==> config.mk <==
export PLATFORM = ihp-sg13g2
export DESIGN_NAME = systolic_feed_ctrl
export DESIGN_NICKNAME = d
export VERILOG_FILES = /design/src/rtl/systolic_pkg.sv /design/src/rtl/skew_delay_line.sv /design/src/rtl/systolic_feed_ctrl.sv
export SDC_FILE = /design/constraint.sdc
export NUM_CORES = 1
export LEC_CHECK = 0
export ABC_AREA = 1
export BUFFER_PORTS_ARGS = -buffer_cell sg13g2_buf_2
export CORE_MARGIN = 20
export CORE_UTILIZATION = 35
export CTS_CLUSTER_DIAMETER = 40
export DETAILED_ROUTE_END_ITERATION = 6
export PLACE_DENSITY = 0.7
export SYNTH_ARGS = -nofsm -noshare
export SYNTH_HDL_FRONTEND = slang
export SYNTH_HIERARCHICAL = 1
export SYNTH_SLANG_ARGS = --single-unit
==> constraint.sdc <==
create_clock -name clk -period 1 [get_ports clk]
set_input_delay 0.1 -clock clk [delete_from_list [all_inputs] [get_ports clk]]
set_output_delay 0.1 -clock clk [all_outputs]
set_load 0.02 [all_outputs]
==> src/rtl/systolic_pkg.sv <==
// Shared types and constants for the systolic array feed controller.
package systolic_pkg;

  typedef enum logic [2:0] {
    S_IDLE,
    S_CLEAR,
    S_FEED,
    S_SKEW,
    S_DRAIN,
    S_DONE
  } state_e;

  localparam int          DW_DEF       = 32;
  localparam logic [31:0] ZERO_OPERAND = 32'h0;

endpackage

==> src/rtl/skew_delay_line.sv <==
// Data+valid shift register of DEPTH stages; emits zero for invalid slots.
module skew_delay_line
  import systolic_pkg::*;
#(
  parameter int DEPTH = 1,
  parameter int DW    = DW_DEF
) (
  input  logic          clk,
  input  logic          reset,
  input  logic [DW-1:0] in_data,
  input  logic          in_vld,
  output logic [DW-1:0] out_data
);

  localparam logic [DW-1:0] ZERO = DW'(ZERO_OPERAND);

  if (DEPTH == 0) begin : g_wire
    logic unused_clk_rst;
    assign unused_clk_rst = &{1'b0, clk, reset};
    assign out_data = in_vld ? in_data : ZERO;
  end else begin : g_line
    logic [DW-1:0]    data_q [DEPTH];
    logic [DW-1:0]    data_d [DEPTH];
    logic [DEPTH-1:0] vld_q;
    logic [DEPTH-1:0] vld_d;

    // Gate at the input so every stage already holds +0.0 in idle slots.
    always_comb begin
      data_d[0] = in_vld ? in_data : ZERO;
      vld_d     = '0;
      vld_d[0]  = in_vld;
      for (int s = 1; s < DEPTH; s++) begin
        data_d[s] = data_q[s-1];
        vld_d[s]  = vld_q[s-1];
      end
    end

    always_ff @(posedge clk) begin
      if (reset) begin
        for (int s = 0; s < DEPTH; s++) data_q[s] <= ZERO;
        vld_q <= '0;
      end else begin
        data_q <= data_d;
        vld_q  <= vld_d;
      end
    end

    assign out_data = vld_q[DEPTH-1] ? data_q[DEPTH-1] : ZERO;
  end

endmodule

==> src/rtl/systolic_feed_ctrl.sv <==
// Sequences one N x N multiply: clear PEs, stream skewed A columns / B rows, drain, done.
//   state   | meaning
//   IDLE    | waiting for start
//   CLEAR   | one-cycle accumulator clear
//   FEED    | read A column k / B row k, k = 0..N-1
//   SKEW    | read latency plus skew tail leaves the delay lines
//   DRAIN   | DRAIN_CYC cycles for the array to settle
//   DONE    | one-cycle done pulse
module systolic_feed_ctrl
  import systolic_pkg::*;
#(
  parameter int N         = 4,
  parameter int DW        = DW_DEF,
  parameter int DRAIN_CYC = 8,
  parameter int KW        = $clog2(N)
) (
  input  logic          clk,
  input  logic          reset,
  input  logic          start,
  output logic          busy,
  output logic          done,
  output logic          pe_clr,
  output logic          mem_rd_en,
  output logic [KW-1:0] mem_k,
  input  logic [N*DW-1:0] a_col,
  input  logic [N*DW-1:0] b_row,
  output logic [N*DW-1:0] pe_a,
  output logic [N*DW-1:0] pe_b
);

  localparam int CNT_MAX = (N > DRAIN_CYC) ? N : DRAIN_CYC;
  localparam int CW      = $clog2(CNT_MAX + 1);

  state_e        state_q, state_d;
  logic [CW-1:0] cnt_q, cnt_d;
  logic [KW-1:0] k_q, k_d;
  logic          rd_vld_q, rd_vld_d;

  always_comb begin
    state_d   = state_q;
    cnt_d     = cnt_q;
    k_d       = k_q;
    busy      = (state_q != S_IDLE);
    done      = 1'b0;
    pe_clr    = 1'b0;
    mem_rd_en = 1'b0;
    case (state_q)
      S_IDLE:  if (start) state_d = S_CLEAR;
      S_CLEAR: begin
        pe_clr  = 1'b1;
        k_d     = '0;
        state_d = S_FEED;
      end
      S_FEED: begin
        mem_rd_en = 1'b1;
        if (k_q == KW'(N - 1)) begin
          k_d     = '0;
          cnt_d   = CW'(N - 1);
          state_d = S_SKEW;
        end else begin
          k_d = k_q + 1'b1;
        end
      end
      S_SKEW: begin
        if (cnt_q == '0) begin
          cnt_d   = CW'(DRAIN_CYC - 1);
          state_d = S_DRAIN;
        end else begin
          cnt_d = cnt_q - 1'b1;
        end
      end
      S_DRAIN: begin
        if (cnt_q == '0) state_d = S_DONE;
        else             cnt_d   = cnt_q - 1'b1;
      end
      S_DONE: begin
        done    = 1'b1;
        state_d = S_IDLE;
      end
      default: state_d = S_IDLE;
    endcase
    rd_vld_d = mem_rd_en;
  end

  always_ff @(posedge clk) begin
    if (reset) begin
      state_q  <= S_IDLE;
      cnt_q    <= '0;
      k_q      <= '0;
      rd_vld_q <= 1'b0;
    end else begin
      state_q  <= state_d;
      cnt_q    <= cnt_d;
      k_q      <= k_d;
      rd_vld_q <= rd_vld_d;
    end
  end

  assign mem_k = k_q;

  // Buffer data lands one cycle after the strobe; rd_vld_q marks it.
  for (genvar i = 0; i < N; i++) begin : g_lane
    skew_delay_line #(.DEPTH(i), .DW(DW)) u_skew_a (
      .clk      (clk),
      .reset    (reset),
      .in_data  (a_col[i*DW +: DW]),
      .in_vld   (rd_vld_q),
      .out_data (pe_a[i*DW +: DW])
    );
    skew_delay_line #(.DEPTH(i), .DW(DW)) u_skew_b (
      .clk      (clk),
      .reset    (reset),
      .in_data  (b_row[i*DW +: DW]),
      .in_vld   (rd_vld_q),
      .out_data (pe_b[i*DW +: DW])
    );
  end

endmodule

Word level (Yosys, flattened, before mapping)
Cells that the tools add are included.
W data, S select, Z words.
{"block": "totals", "elab_cells": 65, "register_bits": 405, "output_inout_bits": 262, "inputBits": 259}
{"block": "classes", "reduce_logical": 8, "muxes": 22, "n_bitwise": 1, "addsub": 2, "n_eq_ne": 11}
{"operator": "$mux W32", "count": 8}
{"operator": "$pmux W3 S5", "count": 1}
{"operator": "$mux W3", "count": 4}
{"operator": "$mux W4", "count": 3}
{"operator": "$pmux W4 S3", "count": 1}
{"operator": "$ne A2 B2 Y1 const B", "count": 5}
{"operator": "$eq A3 B2 Y1 const B", "count": 2}
{"operator": "$eq A3 B3 Y1 const B", "count": 2}
{"operator": "$reduce_bool A3 Y1", "count": 2}
{"operator": "$logic_not A4 Y1", "count": 1}
{"operator": "$pmux W2 S2", "count": 1}
{"operator": "$reduce_and A4 Y1", "count": 1}
{"operator": "$sub A4 B1 Y4 const B", "count": 1}
{"operator": "$eq A3 B1 Y1 const B", "count": 1}
{"operator": "$logic_not A3 Y1", "count": 1}
{"operator": "$mux W1", "count": 3}
{"operator": "$reduce_and A3 Y1", "count": 1}
{"operator": "$add A2 B1 Y2 const B", "count": 1}
{"operator": "$eq A2 B2 Y1 const B", "count": 1}
{"operator": "$mux W2", "count": 1}
{"operator": "$reduce_bool A2 Y1", "count": 1}
{"operator": "$reduce_or A2 Y1", "count": 1}
{"operator": "$not A1 Y1", "count": 1}

Depth between registers and ports, before layout
{"block": "logic_depth", "ltp_word": 3, "depth_mapped": 9, "depth_no_buf": 9}

Hierarchy
The synthesis kept the hierarchy.
{"module": "skew_delay_line at g_lane[3].u_skew_a ...", "area_per_inst_um2": 6453.8, "cells_each": 279, "instances": 2, "seq_area_each_um2": 4849.9}
{"module": "skew_delay_line at g_lane[2].u_skew_a ...", "area_per_inst_um2": 4519.7, "cells_each": 210, "instances": 2, "seq_area_each_um2": 3233.3}
{"module": "skew_delay_line at g_lane[1].u_skew_a ...", "area_per_inst_um2": 2609.1, "cells_each": 140, "instances": 2, "seq_area_each_um2": 1616.6}
{"module": "skew_delay_line at g_lane[0].u_skew_a ...", "area_per_inst_um2": 751.2, "cells_each": 68, "instances": 2, "seq_area_each_um2": 0.0}
{"module": "systolic_feed_ctrl", "area_per_inst_um2": 1090.5, "cells_each": 80, "instances": 1, "seq_area_each_um2": 489.9}

Least setup slack after synthesis
No wires, ideal clock.
{"block": "synth_path", "path_type": "register to register", "startpoint": "register state_q[0]", "endpoint": "register state_q[1]", "path_stages_with_launch": 9, "required_ns": 0.877, "n_path_buf": 0, "arrival_time_ns": 0.781, "setup_slack_ns": 0.095, "setup_time_ns": 0.123, "path_cell_list": "dfrbpq_1 > inv_4 > nor2_1 > inv_1 > nor2_1 > nor2_1 > inv_1 > nand3_1 > a21oi_1"}
{"block": "synth_between", "elab_chain_len": 3, "word_cells_on_any_way": 11, "cone_classes": "eq/ne: 8; mux: 1; reduce/logical: 2"}
{"element": "start, declared", "line": "systolic_feed_ctrl.sv:34", "text": "state_e state_q, state_d;"}
{"element": "start signal, assigned", "line": "systolic_feed_ctrl.sv:92", "text": "state_q <= state_d;"}
{"element": "$eq A3 B2 Y1, or another cell as far along", "line": "systolic_feed_ctrl.sv:47", "text": "case (state_q)"}
{"element": "$ne A2 B2 Y1 (no line)"}
{"element": "$reduce_and A4 Y1 (no line)"}
Parallel ways exist; a longest one is shown, timed or not.
A chain may end at the register's enable or synchronous reset.

Final worst setup path
{"block": "layout_path", "startpoint": "register rd_vld_q", "endpoint": "output pe_b[16]"}
{"block": "layout_between", "elab_chain_len": 1}
{"element": "start, declared", "line": "systolic_feed_ctrl.sv:37", "text": "logic rd_vld_q, rd_vld_d;"}
{"element": "start signal, assigned", "line": "systolic_feed_ctrl.sv:95", "text": "rd_vld_q <= rd_vld_d;"}
{"element": "$mux W32", "line": "skew_delay_line.sv:20", "text": "assign out_data = in_vld ? in_data : ZERO;"}
{"element": "end, declared", "line": "systolic_feed_ctrl.sv:28", "text": "output logic [N*DW-1:0] pe_b"}
No other way between the ends.

==> impl_metrics.py <==
metrics = {
    "run_status": {
        "status": "finished with violations",
        "violations": "fanout limit, setup timing",
    },
    "min_path": {
        "hold_class": "primary input to register",
        "min_path_cells": 4,
    },
    "place": {
        "place.gp.congestion": 0.6151,
        "place_ws_ns": 0.03796,
        "port_buffers": 520,
        "dpl.hpwl_microns": 50990,
        "placed_cells": 2445,
    },
    "cts": {
        "clk_pin_slew_ns": 0.02,
        "cts_buffer_depth": 3,
        "clk_latency_ns": 0.33,
        "cts_tree": "built",
        "cts_sinks": 406,
        "clockRootBuffer": "buf_16",
        "cts_buffers": 100,
        "htree_levels": 4,
    },
    "power_and_ir_drop": {
        "peakVddDrop_v": 0.01851,
        "power.leakage_nw": 2638,
        "p_per_area_nw_per_um2": 1019,
    },
    "setup_path": {
        "r2r_cells": 9,
        "crit_path_cell_trace": "buf_8, buf_16, buf_16, nand2_2, inv_2, buf_8",
        "cp.depth": 6,
        "worstPathArrival_ns": 0.99,
        "crit_fanout": 8,
        "crit_buf_inv": 5,
        "endpoint_kind": "primary output",
        "cp_top_family": "buffers and inverters",
        "max_stage_delay_ns": 0.22,
        "slowest_stage": "dfrbpq_2",
        "crit_type": "register to primary output",
        "startpoint_type": "register",
        "crit_required_ns": 0.90,
    },
    "logic_synthesis": {
        "synth_top_cells_by_area": "dfrbpq_1 67%, nor2b_2 7.5%, nor2b_1 6.6%",
        "yosysMostFrequentCell": "dfrbpq_1",
        "synth_top_cell_area_share": 0.6684,
        "ys_seq_area_frac": 0.6684,
        "synth_compound_area_frac": 0.004573,
        "yosys.area_share.simple": 0.2233,
        "synth-xor-area-share": 0.0009756,
        "synth_cell_types": 20,
        "synth_comb_area_leader": "simple AND/OR/NAND/NOR gates",
        "synth_warnings": 11,
        "synth-seq-cells": 406,
        "syn_inst": 1474,
        "synthMuxAreaShare": 0,
        "avgSynthCellArea_sq_um": 20.19,
        "syn_area_sq_um": 29760,
        "ys.flop_type": "dfrbpq_1",
        "yosysTopAreaCell": "dfrbpq_1",
        "synth_common_cells": "406 x dfrbpq_1, 216 x nor2b_1, 211 x inv_1",
    },
    "sta": {
        "timing.fmax_mhz": 920.8,
        "fin_setup_tns_ns": -3.300,
        "setup_violations": 138,
        "period_minus_slack_ns": 1.086,
        "rsz0062_at_grt": "yes",
        "drv_fanout": 1,
        "max_slew_margin": 0.9213,
        "timing.final.ws_setup_ns": -0.08606,
        "worst_pin_slew_ns": 0.1974,
        "period_share": 1.086,
        "slew_viol_final": 0,
        "finalClockSkew_ns": 0.008156,
        "final_hold_viol_count": 0,
    },
    "detailed_routing": {
        "vias_per_cell": 4.610,
        "vias": 13180,
        "drc_errors": 0,
        "drt_iter0_markers": 714,
        "final_antenna_net_count": 0,
        "drt-pass1-iter-count": 4,
        "routed_wl_microns": 81980,
        "wl_per_cell_microns": 28.68,
    },
    "global_routing": {
        "grt_max_degree": 17,
        "grt_usage": 0.09361,
        "antenna_found_initial": 0,
        "grt_pass1_vias": 13645,
        "grt_overflow_total": 0,
        "grt_pass1_wl_microns": 115200,
    },
    "final_layout": {
        "synthToLayoutAreaGrowth_pct": 77.47,
        "num-nets-final": 3049,
        "diodes": 0,
        "layout-drive-gt1-share": 0.5271,
        "final_cells": 2859,
        "final_core_util": 0.6310,
    },
    "run": {
        "drv_cap": 0,
    },
    "floorplan": {
        "die_area_sq_um": 109900,
        "core-area_sq_um": 83700,
        "dieWidth_microns": 331.6,
        "ios": 521,
        "dieHeight_microns": 331.6,
        "initial_utilization": 0.3555,
        "n_tap_cell": 0,
        "rows": 76,
    },
}
worst reg2reg max path, stage delays in order, from the launching register on:
cell and delay [ns]:
dfrbpq_2 0.19, inv_4 0.04, nand3_1 0.16, buf_1 0.11
buf_2 0.08, nor2b_2 0.09, nor2_2 0.07, buf_1 0.08
nand3_1 0.04, a21oi_1 0.07
path summary, 6_finish.rpt:
| path | start | endpoint | slack [ns] |
|---|---|---|---|
| max | rd_vld_q | pe_b[16] | -0.09 |
| min | reset | g_lane[2].u_skew_a/g_line.data_q[6] | 0.12 |
| max reg2reg | state_q[0] | state_q[0] | -0.05 |
| min reg2reg | g_lane[2].u_skew_a/g_line.data_d[20] | g_lane[2].u_skew_a/g_line.data_q[20] | 0.25 |
logic make-up (layout without fill, tap and decap cells):
kind of cell    count (synthesis)  count (layout)
simple gates                  690             690
flops                         406             406
buf+inv                       354            1340
compound gates                 15              15
other cells                     7             406
xor+xnor                        2               2
flip-flops by register name (all words and copies together) (netlist names):
| name | count |
|---|---|
| g_lane.u_skew_a/g_line.data_q | 96 |
| g_lane.u_skew_b/g_line.data_q | 96 |
| g_lane.u_skew_a/g_line.data_d | 96 |
| g_lane.u_skew_b/g_line.data_d | 96 |
| g_lane.u_skew_a/g_line.vld_q | 6 |
| g_lane.u_skew_b/g_line.vld_q | 6 |
| cnt_q | 4 |
| state_q | 3 |
| mem_k | 2 |
| rd_vld_q | 1 |
per-stage QoR:
step / instance area (sq um) / hold slack [ns] / total power [mW]
after floorplan: 32650 / 0.1527 / 25.59
after global placement: 37330 / 0.2473 / 26.38
after detailed placement: 37330 / 0.2471 / 26.45
after CTS: 51800 / 0.06815 / 53.28
after global routing: 52810 / 0.08611 / 55.07
final: 52810 / 0.1227 / 53.82
power by group:
part	internal [mW]	switching [mW]	total, mW
combinational	2.71	2.21	4.92
sequential	23.0	0.227	23.3
clock	18.8	6.88	25.6
total	44.5	9.31	53.8
final cells by class:
| class | count | area (sq um) |
|---|---|---|
| clock buffer | 137 | 5844 |
| clock inverter | 34 | 243.1 |
| fill | 3563 | 30890 |
| inverter | 282 | 2045 |
| multi-input combinational | 707 | 7550 |
| sequential | 406 | 19910 |
| tie | 406 | 2947 |
| timing repair buffer | 887 | 14280 |
layout by cell type, fill, tap and decap left out, types with 137 or more instances in the layout:
cell / count
buf_8: 312
nor2b_1: 214
nor2b_2: 178
dlygate4sd3_1: 192
nand2_2: 266
dfrbpq_1: 396
buf_16: 137
inv_2: 268
tiehi: 406
buf_2: 300
metal layers:
layer / wire length (microns) / global-route usage
Metal2: 51700 / 0.2717
Metal3: 26070 / 0.1115
Metal5: 5 / 0
Metal4: 4204 / 0.009634
repair_timing:
| item | CTS | global route |
|---|---|---|
| pin swaps | 5 | 10 |
| hold buffers | 192 | 0 |
| setup buffers | 38 | 27 |
| resized for setup | 709 | 149 |
| hold endpoints to repair | 192 | 0 |
| gates cloned | 0 | 0 |
| setup endpoints to repair | 254 | 276 |
No activity file was read; power rests on OpenSTA's default activity.
